$ cat src/rtl/text_cursor_writer_if.sv
// rtl/text_cursor_writer_if.sv - byte-in / character-RAM-out bundle for the terminal writer
interface text_cursor_writer_if #(
  parameter int COL_BITS = 5,
  parameter int ROW_BITS = 2
);
  logic [7:0]          rx_data;
  logic                rx_valid;
  logic                rx_ready;
  logic                ram_we;
  logic [ROW_BITS-1:0] ram_row;
  logic [COL_BITS-1:0] ram_col;
  logic [7:0]          ram_wdata;
  logic [ROW_BITS-1:0] cursor_row;
  logic [COL_BITS-1:0] cursor_col;
  logic                overflow;
  logic                clr_ovf;

  modport slave (
    input  rx_data, rx_valid, clr_ovf,
    output rx_ready, ram_we, ram_row, ram_col, ram_wdata,
           cursor_row, cursor_col, overflow
  );

  modport master (
    output rx_data, rx_valid, clr_ovf,
    input  rx_ready, ram_we, ram_row, ram_col, ram_wdata,
           cursor_row, cursor_col, overflow
  );
endinterface

$ cat src/rtl/text_cursor_writer.sv
// rtl/text_cursor_writer.sv - turns received bytes into character-RAM writes and tracks the cursor
module text_cursor_writer #(
  parameter int          COL_BITS  = 5,
  parameter int          ROW_BITS  = 2,
  parameter logic [7:0]  FILL_CHAR = 8'h20
) (
  input  logic                   clk,
  input  logic                   reset,
  text_cursor_writer_if.slave    bus
);
  localparam int CELL_BITS = ROW_BITS + COL_BITS;

  localparam logic [0:0] ST_IDLE  = 1'b0;
  localparam logic [0:0] ST_CLEAR = 1'b1;

  localparam logic [CELL_BITS-1:0] ONE_CELL  = 1;
  localparam logic [CELL_BITS-1:0] LAST_CELL = '1;
  localparam logic [ROW_BITS-1:0]  ONE_ROW   = 1;
  localparam logic [COL_BITS-1:0]  COL_ZERO  = '0;

  localparam logic [7:0] CH_BS = 8'h08;
  localparam logic [7:0] CH_LF = 8'h0A;
  localparam logic [7:0] CH_FF = 8'h0C;
  localparam logic [7:0] CH_CR = 8'h0D;

  // Cursor, write address and sweep index are linear cell numbers {row, col},
  // so advancing, stepping back and wrapping fall out of plain +1 / -1.
  logic [0:0]           state_q,    state_d;
  logic [CELL_BITS-1:0] cur_q,      cur_d;
  logic [CELL_BITS-1:0] sweep_q,    sweep_d;
  logic [CELL_BITS-1:0] addr_q,     addr_d;
  logic [7:0]           wdata_q,    wdata_d;
  logic                 we_q,       we_d;
  logic                 rx_ready_q, rx_ready_d;
  logic                 ovf_q,      ovf_d;

  logic                 accept;
  logic [ROW_BITS-1:0]  cur_row;

  assign accept  = bus.rx_valid && rx_ready_q;
  assign cur_row = cur_q[CELL_BITS-1:COL_BITS];

  always_comb begin
    state_d    = state_q;
    cur_d      = cur_q;
    sweep_d    = sweep_q;
    addr_d     = addr_q;
    wdata_d    = wdata_q;
    we_d       = 1'b0;
    rx_ready_d = rx_ready_q;
    // Set term last so a dropped byte wins over a same-cycle clear.
    ovf_d      = (ovf_q && !bus.clr_ovf) || (bus.rx_valid && !rx_ready_q);

    case (state_q)
      ST_IDLE: begin
        if (accept) begin
          if (bus.rx_data >= 8'h20 && bus.rx_data <= 8'h7E) begin
            we_d    = 1'b1;
            addr_d  = cur_q;
            wdata_d = bus.rx_data;
            cur_d   = cur_q + ONE_CELL;
          end else begin
            case (bus.rx_data)
              CH_CR: cur_d = {cur_row, COL_ZERO};
              CH_LF: cur_d = {cur_row + ONE_ROW, COL_ZERO};
              CH_BS: begin
                if (cur_q != '0) begin
                  we_d    = 1'b1;
                  addr_d  = cur_q - ONE_CELL;
                  wdata_d = FILL_CHAR;
                  cur_d   = cur_q - ONE_CELL;
                end
              end
              CH_FF: begin
                state_d    = ST_CLEAR;
                rx_ready_d = 1'b0;
                sweep_d    = '0;
              end
              default: ;
            endcase
          end
        end
      end

      ST_CLEAR: begin
        we_d    = 1'b1;
        addr_d  = sweep_q;
        wdata_d = FILL_CHAR;
        sweep_d = sweep_q + ONE_CELL;
        if (sweep_q == LAST_CELL) begin
          state_d    = ST_IDLE;
          rx_ready_d = 1'b1;
          cur_d      = '0;
        end
      end

      default: begin
        state_d    = ST_IDLE;
        rx_ready_d = 1'b1;
      end
    endcase
  end

  always_ff @(posedge clk or negedge reset) begin
    if (!reset) begin
      state_q    <= ST_IDLE;
      cur_q      <= '0;
      sweep_q    <= '0;
      addr_q     <= '0;
      wdata_q    <= '0;
      we_q       <= 1'b0;
      rx_ready_q <= 1'b1;
      ovf_q      <= 1'b0;
    end else begin
      state_q    <= state_d;
      cur_q      <= cur_d;
      sweep_q    <= sweep_d;
      addr_q     <= addr_d;
      wdata_q    <= wdata_d;
      we_q       <= we_d;
      rx_ready_q <= rx_ready_d;
      ovf_q      <= ovf_d;
    end
  end

  assign bus.rx_ready   = rx_ready_q;
  assign bus.ram_we     = we_q;
  assign bus.ram_row    = addr_q[CELL_BITS-1:COL_BITS];
  assign bus.ram_col    = addr_q[COL_BITS-1:0];
  assign bus.ram_wdata  = wdata_q;
  assign bus.cursor_row = cur_q[CELL_BITS-1:COL_BITS];
  assign bus.cursor_col = cur_q[COL_BITS-1:0];
  assign bus.overflow   = ovf_q;
endmodule

$ cat src/flat_wrapper.sv
// flat-port wrapper written by rule: the top's interface ports become plain ports
module text_cursor_writer_flat 
#(
  parameter int          COL_BITS  = 5,
  parameter int          ROW_BITS  = 2,
  parameter logic [7:0]  FILL_CHAR = 8'h20
)
  (clk, reset, bus_rx_data, bus_rx_valid, bus_clr_ovf, bus_rx_ready, bus_ram_we, bus_ram_row, bus_ram_col, bus_ram_wdata, bus_cursor_row, bus_cursor_col, bus_overflow);
  text_cursor_writer_if #(.COL_BITS(COL_BITS), .ROW_BITS(ROW_BITS)) bus_i ();
  input  logic clk;
  input  logic reset;
  input wire logic [$bits(bus_i.rx_data)-1:0] bus_rx_data;
  input wire logic [$bits(bus_i.rx_valid)-1:0] bus_rx_valid;
  input wire logic [$bits(bus_i.clr_ovf)-1:0] bus_clr_ovf;
  output wire logic [$bits(bus_i.rx_ready)-1:0] bus_rx_ready;
  output wire logic [$bits(bus_i.ram_we)-1:0] bus_ram_we;
  output wire logic [$bits(bus_i.ram_row)-1:0] bus_ram_row;
  output wire logic [$bits(bus_i.ram_col)-1:0] bus_ram_col;
  output wire logic [$bits(bus_i.ram_wdata)-1:0] bus_ram_wdata;
  output wire logic [$bits(bus_i.cursor_row)-1:0] bus_cursor_row;
  output wire logic [$bits(bus_i.cursor_col)-1:0] bus_cursor_col;
  output wire logic [$bits(bus_i.overflow)-1:0] bus_overflow;
  assign bus_i.rx_data = bus_rx_data;
  assign bus_i.rx_valid = bus_rx_valid;
  assign bus_i.clr_ovf = bus_clr_ovf;
  assign bus_rx_ready = bus_i.rx_ready;
  assign bus_ram_we = bus_i.ram_we;
  assign bus_ram_row = bus_i.ram_row;
  assign bus_ram_col = bus_i.ram_col;
  assign bus_ram_wdata = bus_i.ram_wdata;
  assign bus_cursor_row = bus_i.cursor_row;
  assign bus_cursor_col = bus_i.cursor_col;
  assign bus_overflow = bus_i.overflow;
  text_cursor_writer #(.COL_BITS(COL_BITS), .ROW_BITS(ROW_BITS), .FILL_CHAR(FILL_CHAR)) u_core (.clk(clk), .reset(reset), .bus(bus_i));
endmodule
$ cat config.mk
export PLATFORM = ihp-sg13g2
export DESIGN_NAME = text_cursor_writer_flat
export DESIGN_NICKNAME = d
export VERILOG_FILES = /design/src/rtl/text_cursor_writer_if.sv /design/src/rtl/text_cursor_writer.sv /design/src/flat_wrapper.sv
export SDC_FILE = /design/constraint.sdc
export NUM_CORES = 1
export LEC_CHECK = 0
export BUFFER_PORTS_ARGS = -buffer_cell sg13g2_buf_2
export CAP_MARGIN = 25
export CORE_MARGIN = 24
export CORE_UTILIZATION = 40
export DETAILED_ROUTE_END_ITERATION = 7
export PLACE_DENSITY = 0.67
export SYNTH_ARGS = -nofsm -noshare
export SYNTH_HDL_FRONTEND = slang
export SYNTH_SLANG_ARGS = --single-unit
$ cat constraint.sdc
create_clock -name clk -period 4.6 [get_ports clk]
set_clock_uncertainty 0.1 [all_clocks]
set_input_delay 1.15 -clock clk [delete_from_list [all_inputs] [get_ports clk]]
set_output_delay 1.15 -clock clk [all_outputs]
set_load 0.1 [all_outputs]
==> summary.txt, run 1 <==
STA
  • Minimum clock period: 2.47 ns
  • Setup_tns: 0 ns
  • Max Clock Freq: 0.405 GHz
  • Worst-margin pin slew: 0.517 ns
  • Slew headroom: 0.794
  • Final Cycle Share: 0.537
  • Final hold vios: 0
  • RSZ-0062 raised after global routing: no
  • Max-fanout violation count: 0
  • Setup Viol. Count Final: 0
  • Final Slew Violations: 0

Synth
  • Area leader, netlist: dfrbpq_1
  • Mapped Area: 3690 µm²
  • Cells after Synth: 249
  • Count leader, synth: dfrbpq_1
  • Main synth FF type: dfrbpq_1
  • Post-synth top area share: 0.424
  • Synth unique cells: 33
  • Syn Area/Cell: 14.8 µm²
  • Top cells by area, synth: dfrbpq_1 42%, o21ai_1 7.6%, nand2_1 5.7%
  • Most instantiated cells after synthesis: 32 x dfrbpq_1, 31 x o21ai_1, 29 x nand2_1, 21 x inv_1, 16 x nor2_1
  • #FFs+latches synth: 32
  • Net count after synthesis: 261
  • Yosys warning count: 1
  • Seq/Total Area, Yosys: 0.424

GRT
  • First-pass GRT wire length: 11.7 mm
  • Vias in the first global route: 1,882
  • Largest net degree at the start of global routing: 9
  • GRT Util Overall: 0.0494
  • GR Overflow Total: 0
  • Initial antenna violation count: 0

Run status
  • Status: finished, final reports clean

Finish
  • Post-Route Utilization: 0.470
  • Multi-input logic area: 1800 µm²
  • N_diodes: 0
  • Post-Layout Cell Count: 297
  • Layout cell share with drive strength beyond 1: 0.162
  • Synthesis-to-layout area growth: 10.9%
  • Register Area: 1570 µm²
  • Final net count: 311
  • Fill cell count: 553

CTS
  • TritonCTS Sinks: 32
  • # Post-CTS Setup Buffers: 0
  • Clock transition at path regs: 0.03 ns
  • Deepest clock path buffer count: 2
  • Post-cts resize count: 0
  • Worst skew pair latency: 0.22 ns
  • CTS tree: built
  • CTS Buf Count: 9
  • H-tree depth: 3
  • Root cell of the clock tree: buf_4
  • Post-CTS Hold Buffers: 0

Detailed routing
  • # DRC: 0
  • Via Count: 1,896
  • DRT antenna net count: 0
  • Drt via density: 6.38
  • Avg WL per Cell: 25.2 µm
  • Router iterations before antenna repair: 4
  • Initial DRC count: 105
  • Routed WL: 7.48 mm

Pwr
  • PD cells: 234 nW/µm²
  • Leakage: 299 nW
  • IR drop worst, VDD: 1490 µV

Placement
  • Gpl congestion: 0.498
  • HPWL after detailed placement: 5.88 mm
  • Dpl cells: 288
  • Port bufs: 35

Die
  • Initial Utilization: 0.424
  • Core Footprint: 8710 µm²
  • FP Rows: 24
  • Chip width: 144 µm
  • Taps Inserted: 0
  • Io pins: 37
  • Die footprint: 20,800 µm²
  • Die Y: 144 µm

Critical path
  • Required @ worst endpoint: 4.59 ns
  • Crit Path Max Fanout: 8
  • Critical path type: in2reg
  • R2r setup slk: 2.69 ns
  • Crit start category: primary input
  • Critical path arrival: 2.46 ns
  • Critical Path End Type: flop

Job
  • Max Cap Viol: 0

Worst hold path
  • Worst Hold Class: reg2reg
## power by group
| part | switching [mW] | internal (mW) |
|---|---|---|
| Combinational | 0.254 | 0.0884 |
| Sequential | 0.0307 | 0.451 |
| Clock | 0.0636 | 0.0714 |
| Total | 0.349 | 0.611 |
## flip-flops by register name (all words and copies together) (netlist names)
signal / cells
u_core.addr_q: 7
u_core.bus.overflow: 1
u_core.bus.ram_wdata: 7
u_core.bus.ram_we: 1
u_core.bus.rx_ready: 1
u_core.cur_q: 7
u_core.state_q: 1
u_core.sweep_q: 7
## layer usage
metal | routed length [µm] | global-route usage | up-vias | part of all wire
Metal1 | - | - | 992 | -
Metal2 | 3750 | 0.118 | 879 | 0.50
Metal3 | 3640 | 0.0819 | 25 | 0.49
Metal4 | 97 | 0.00107 | 0 | 0.013
Metal5 | 0 | 0 | - | 0
## worst paths after layout
kind,from,endpoint,depth (start not counted)
worst max-delay path,bus_rx_data[6],u_core.bus.ram_wdata[2],8
worst min-delay path,u_core.bus.ram_wdata[1],u_core.bus.ram_wdata[1],2
worst max register to register,u_core.cur_q[0],u_core.bus.ram_wdata[2],8
worst min register to register,u_core.bus.ram_wdata[1],u_core.bus.ram_wdata[1],2
max in group asynchronous,reset,u_core.cur_q[0],3
min in group asynchronous,reset,u_core.addr_q[6],1
## critical path, stage by stage
cell and delay (ns):
buf_2 0.08, or4_1 0.26, nor4_2 0.20, a21o_1 0.19, a21oi_2 0.14, buf_1 0.17, buf_1 0.16, o21ai_1 0.11
## per-stage QoR
stage / total power [mW] / worst slack, ns / area (µm²) / hold WS [ns]
after floorplan: 0.764 / 2.30 / 3690 / 0.215
after global placement: 0.827 / 1.99 / 3960 / 0.174
after detailed placement: 0.830 / 1.92 / 3960 / 0.178
after CTS: 0.965 / 2.15 / 4100 / 0.187
after global routing: 1.00 / 2.02 / 4100 / 0.202
final: 0.960 / 2.13 / 4100 / 0.183
## final cells by class
class | count | share of cell area
multi-input cells | 178 | 0.440
flip-flops and latches | 32 | 0.383
repair buffers | 55 | 0.113
clock buffers | 9 | 0.0319
inverters | 22 | 0.0306
tie cells | 1 | 0.00177
## layout by cell type (no fill, tap or decap), types with 3 or more instances in the layout
cell and instances:
buf_2 35, dfrbpq_1 32, o21ai_1 31, nand2_1 29, inv_1 21, buf_1 20, nor2_1 16, a22oi_1 14
buf_4 9, nor2b_1 8, a221oi_1 7, a21oi_1 7, nand3_1 7, nor3_1 7, xnor2_1 7, nand2b_1 6
nor4_1 6, a21o_1 5, mux2_1 5, or2_1 4, or4_1 3, xor2_1 3
## cell families after synthesis
group,synth area share
simple gates,0.241
compound gates,0.183
buf+inv,0.0860
flops,0.424
xor+xnor,0.0393
mux,0.0246
other cells,0.00196
(Power assumes the default switching activity.)
==> inputs of run 2 (changes only) <==
clock period = 2.3 ns   (was 4.6 ns; I/O delays follow)
==> summary.txt, run 2 (synthesized netlist as in run 1, its figures left out) <==
Pwr
  • Clock power share: 0.141 (about the same)
  • Switch share: 0.361 (-0.00207)
  • Int Pwr: 1.22 mW (+100%)
  • Leakage: 299 nW (-0.19%)
  • IR drop worst, VDD: 3420 µV (+130%)
  • Comb pwr share: 0.353 (-0.004)
  • NetSw: 0.691 mW (+98%)
  • PD cells: 465 nW/µm² (+99%)
  • Sequential group share of total power: 0.505 (+0.003)
  • Tot Pwr: 1.91 mW (+99%)

CTS
  • Clock transition at path regs: 0.03 ns (about the same)
  • Post-CTS Hold Buffers: 0 (unchanged)
  • # Post-CTS Setup Buffers: 0 (unchanged)
  • H-tree depth: 3 (unchanged)
  • Deepest clock path buffer count: 2 (unchanged)
  • CTS Buf Count: 9 (unchanged)
  • Worst skew pair latency: 0.23 ns (about the same)
  • CTS tree: built
  • TritonCTS Sinks: 32 (unchanged)
  • Root cell of the clock tree: buf_4
  • Post-cts resize count: 0 (unchanged)

STA
  • Max Clock Freq: 0.546 GHz
  • RSZ-0062 raised after global routing: no
  • Setup_tns: 0 ns (unchanged)
  • Worst-margin pin slew: 0.349 ns (-0.168 ns)
  • Setup Viol. Count Final: 0 (unchanged)
  • Final hold vios: 0 (unchanged)
  • Slew headroom: 0.861 (+0.0671)
  • Final Cycle Share: 0.796
  • Final Slew Violations: 0 (unchanged)
  • Max-fanout violation count: 0 (unchanged)
  • Minimum clock period: 1.83 ns

Finish
  • Final net count: 313 (+0.64%)
  • Register Area: 1570 µm² (unchanged)
  • Multi-input logic area: 1800 µm² (unchanged)
  • N_diodes: 0 (unchanged)
  • Synthesis-to-layout area growth: 11.2%
  • Most frequent cells in the layout: 35 x buf_2, 32 x dfrbpq_1, 31 x o21ai_1
  • Fill cell count: 549 (-0.72%)
  • Commonest non-fill, non-tap cell in the layout: buf_2
  • Layout cell share with drive strength beyond 1: 0.161 (-0.00108)

GRT
  • Largest net degree at the start of global routing: 9 (unchanged)
  • First-pass GRT wire length: 12.1 mm (+3.4%)
  • Initial antenna violation count: 0 (unchanged)
  • Vias in the first global route: 1,913 (+1.6%)
  • GR Overflow Total: 0 (unchanged)
  • GRT Util Overall: 0.0510 (+0.00164)

Detailed routing
  • DRT antenna net count: 0 (unchanged)
  • Router iterations before antenna repair: 4 (unchanged)
  • # DRC: 0 (unchanged)
  • Avg WL per Cell: 25.1 µm (-0.55%)
  • Drt via density: 6.24 (-2.3%)
  • Routed WL: 7.49 mm (+0.12%)
  • Initial DRC count: 90 (-14%)
  • Via Count: 1,865 (-1.6%)

Critical path
  • Required @ worst endpoint: 2.29 ns (-2.30 ns)
  • Crit Path Max Fanout: 8 (unchanged)
  • Critical path arrival: 1.82 ns (-0.64 ns)
  • Critical path type: in2reg
  • Critical Path End Type: flop
  • Crit start category: primary input

Job
  • Max Cap Viol: 0 (unchanged)

Run status
  • Status: finished, final reports clean

Die
  • Die footprint: 20,800 µm² (unchanged)
  • Die Y: 144 µm (unchanged)
  • Io pins: 37 (unchanged)
  • Taps Inserted: 0 (unchanged)
  • FP Rows: 24 (unchanged)
  • Initial Utilization: 0.424 (unchanged)
  • Chip width: 144 µm (unchanged)
  • Core Footprint: 8710 µm² (unchanged)

Worst hold path
  • Worst Hold Class: reg2reg

Placement
  • Gpl congestion: 0.521 (+4.5%)
  • HPWL after detailed placement: 5.93 mm (+0.90%)
  • Port bufs: 35 (unchanged)
==> run 2: power by group through the flow <==
stage | clock network (mW) | registers [mW] | logic [mW]
after floorplan | 0 | 1.25 | 0.273
after global placement | 0 | 0.974 | 0.678
after detailed placement | 0 | 0.977 | 0.680
after CTS | 0.279 | 0.969 | 0.682
after global routing | 0.303 | 0.981 | 0.726
final | 0.270 | 0.967 | 0.676
==> run 2: per-stage QoR <==
step           setup slack (ns)  instance area (µm²)  utilization  std cells  hold slack, ns
6_report                  0.469                 4110        0.472        299           0.186
5_1_grt                   0.358                 4110        0.472        299           0.196
4_1_cts                   0.496                 4110        0.472        299           0.186
3_5_place_dp              0.277                 3980        0.457        290           0.175
3_3_place_gp              0.323                 3980        0.457        290           0.171
2_1_floorplan             0.550                 3690            -        249           0.215
==> run 2: metal layers <==
| layer | vias up | track usage | wire (µm) | share of wire |
|---|---|---|---|---|
| Metal1 | 992 | - | - | - |
| Metal3 | 37 | 0.0836 | 3590 | 0.48 |
| Metal2 | 836 | 0.125 | 3700 | 0.49 |
| Metal5 | - | 0 | 0 | 0 |
| Metal4 | 0 | 0 | 201 | 0.027 |
==> run 2: final cells by class <==
type                       instances  share of cell area
clock buffer                       9              0.0318
inverter                          22              0.0305
multi-input combinational        178               0.438
sequential                        32               0.381
tie                                1             0.00177
timing repair buffer              57               0.116
==> run 2: final timing paths <==
check,end,from,slack [ns],cells after the start
worst max-delay path,u_core.bus.ram_wdata[2],bus_rx_data[6],0.47,8
min in group asynchronous,u_core.sweep_q[0],reset,0.49,1
worst min register to register,u_core.bus.ram_wdata[1],u_core.bus.ram_wdata[1],0.19,2
max in group asynchronous,u_core.addr_q[5],reset,1.18,3
worst max register to register,u_core.bus.ram_wdata[2],u_core.cur_q[0],0.49,8
worst min-delay path,u_core.bus.ram_wdata[1],u_core.bus.ram_wdata[1],0.19,2
==> run 2: worst max-delay path, stage by stage <==
cell	delay (ns)
buf_2	0.08
or4_1	0.26
nor4_2	0.21
a21o_1	0.20
a21oi_2	0.11
buf_1	0.13
buf_1	0.15
o21ai_1	0.12
==> inputs of run 3 (changes only) <==
PLACE_DENSITY = 0.7   (was 0.67)
clock period = 1.6 ns   (was 2.3 ns; I/O delays follow)
==> summary.txt, run 3 (synthesized netlist as in run 1, its figures left out) <==
CTS
  • Clock transition at path regs: 0.04 ns (about the same)
  • Root cell of the clock tree: buf_4
  • Deepest clock path buffer count: 2 (unchanged)
  • H-tree depth: 3 (unchanged)
  • CTS tree: built
  • Post-CTS Hold Buffers: 0 (unchanged)
  • TritonCTS Sinks: 32 (unchanged)
  • Worst skew pair latency: 0.22 ns (about the same)
  • CTS Buf Count: 9 (unchanged)

Finish
  • Layout cell share with drive strength beyond 1: 0.173 (+0.0123)
  • N_diodes: 0 (unchanged)
  • Synthesis-to-layout area growth: 23.1%
  • Commonest non-fill, non-tap cell in the layout: buf_1
  • Most frequent cells in the layout: 67 x buf_1, 40 x buf_2, 31 x o21ai_1
  • Fill cell count: 534 (-2.7%)
  • Final std cell area, no fill: 4550 µm² (+11%)
  • Final net count: 361 (+15%)

Die
  • Io pins: 37 (unchanged)
  • Die footprint: 20,800 µm² (unchanged)
  • FP Rows: 24 (unchanged)
  • Chip width: 144 µm (unchanged)
  • Taps Inserted: 0 (unchanged)
  • Core Footprint: 8710 µm² (unchanged)
  • Die Y: 144 µm (unchanged)
  • Initial Utilization: 0.424 (unchanged)

Detailed routing
  • DRT antenna net count: 0 (unchanged)
  • Routed WL: 8.00 mm (+6.7%)
  • Drt via density: 5.98 (-4.1%)
  • Routed wl Metal3: 3.66 mm (+2.0%)
  • Metal4 WL: 306 µm (+52%)
  • Initial DRC count: 191 (+110%)
  • Metal2 wire length: 4.01 mm (+8.4%)
  • # DRC: 0 (unchanged)
  • Via Count: 2,112 (+13%)
  • Avg WL per Cell: 22.6 µm (-9.6%)
  • Router iterations before antenna repair: 4 (unchanged)

Placement
  • Gpl congestion: 0.494 (-5.1%)
  • HPWL after detailed placement: 6.53 mm (+10%)
  • Port bufs: 35 (unchanged)
  • Placed Area: 4360 µm² (+9.5%)

GRT
  • First-pass GRT wire length: 12.9 mm (+6.0%)
  • Vias in the first global route: 2,064 (+7.9%)
  • GRT Util Overall: 0.0532 (+0.00221)
  • GR Overflow Total: 0 (unchanged)
  • Initial antenna violation count: 0 (unchanged)
  • Largest net degree at the start of global routing: 9 (unchanged)

Job
  • Max Cap Viol: 0 (unchanged)

Critical path
  • Critical path arrival: 1.52 ns (-0.30 ns)
  • R2r setup slk: 0.17 ns (-0.32 ns)
  • Crit Path Max Fanout: 8 (unchanged)
  • Worst path buffer plus inverter count: 4 (+1)
  • Crit start category: primary input
  • FF-to-FF path depth: 7 (-1)
  • Worst r2r src: u_core.state_q
  • Required @ worst endpoint: 1.61 ns (-0.68 ns)
  • FF-to-FF End: u_core.cur_q[1]
  • Crit path largest cell delay: 0.24 ns (-0.02 ns)
  • Critical path type: in2reg
  • Critical path's slowest cell: nor4_1
  • Critical Path End Type: flop
  • Cell Chain, Critical Path: buf_2 -> buf_1 -> nor4_1 -> nand3_1 -> buf_2 -> buf_1 -> nor2_1 -> or3_1 -> a221oi_1 -> a21o_1
  • Delay-heaviest family, CP: simple AND/OR/NAND/NOR gates

STA
  • Final Slew Violations: 0 (unchanged)
  • Setup_tns: 0 ns (unchanged)
  • Final hold vios: 0 (unchanged)
  • Minimum clock period: 1.51 ns
  • Max-fanout violation count: 0 (unchanged)
  • Final Cycle Share: 0.947
  • Setup Viol. Count Final: 0 (unchanged)
  • Slew headroom: 0.882 (+0.0209)
  • RSZ-0062 raised after global routing: no
  • Worst-margin pin slew: 0.296 ns (-0.0525 ns)
  • Max Clock Freq: 0.660 GHz

Run status
  • Status: finished, final reports clean

Pwr
  • IR drop worst, VDD: 9990 µV (+190%)
  • Tot Pwr: 2.85 mW (+49%)
  • Leakage: 275 nW (-7.8%)
  • PD cells: 628 nW/µm² (+35%)

Worst hold path
  • Worst Hold Class: reg2reg
  • Hold path depth: 2 (unchanged)
  • Worst Hold End: u_core.addr_q[1]
  • Min-delay src: u_core.addr_q[1]
==> run 3: worst max path at each step <==
stage / from / to / slack (ns) / cells past startpoint
final: bus_rx_data[1] / u_core.cur_q[3] / 0.09 / 10
after global routing: u_core.cur_q[0] / bus_cursor_col[0] / 0.008 / 3
after CTS: u_core.cur_q[0] / bus_cursor_col[0] / 0.08 / 3
after global placement: bus_rx_data[1] / u_core.cur_q[3] / -0.1 / 8
after detailed placement: bus_rx_data[1] / u_core.cur_q[3] / -0.12 / 8
after floorplan: u_core.cur_q[3] / u_core.addr_q[6] / -0.0005 / 9
==> run 3: worst reg2reg max path, stage by stage, from the launching register on <==
cell and delay, ns:
dfrbpq_1 0.26, buf_1 0.17, nand4_1 0.11, nor2_1 0.11, nor2_1 0.15, or2_1 0.19
or3_1 0.16, a21oi_1 0.06
==> run 3: area by class of cell <==
| type | count | area [µm²] | area share |
|---|---|---|---|
| sequential | 32 | 1570 | 0.346 |
| multi-input combinational | 178 | 1800 | 0.396 |
| inverter | 22 | 125 | 0.0275 |
| clock buffer | 15 | 174 | 0.0383 |
| timing repair buffer | 105 | 864 | 0.190 |
| tie | 1 | 7.26 | 0.00160 |
==> run 3: timing repair <==
| item | in CTS | in global routing |
|---|---|---|
| setup buffers | 0 | 2 |
| endpoints found under the setup margin | 0 | 3 |
| resized for setup | 0 | 0 |
==> run 3: layer usage <==
layer / track usage / part of all wire
Metal2: 0.136 / 0.50
Metal3: 0.0824 / 0.46
Metal4: 0 / 0.038
Metal5: 0 / 0.0020
==> run 3: stage by stage <==
| stage | util | worst slack (ns) | hold slack (ns) | std cells |
|---|---|---|---|---|
| 4_1_cts | 0.520 | 0.0796 | 0.186 | 351 |
| 3_3_place_gp | 0.500 | -0.0977 | 0.171 | 336 |
| 6_report | 0.522 | 0.0852 | 0.183 | 353 |
| 2_1_floorplan | - | -0.000485 | 0.215 | 249 |
| 3_5_place_dp | 0.500 | -0.120 | 0.175 | 336 |
| 5_1_grt | 0.522 | 0.00824 | 0.203 | 353 |
==> run 3: where the power goes <==
part | internal, mW | total (mW) | switching [mW]
clock network | 0.247 | 0.433 | 0.186
logic | 0.282 | 1.02 | 0.739
registers | 1.30 | 1.40 | 0.0961
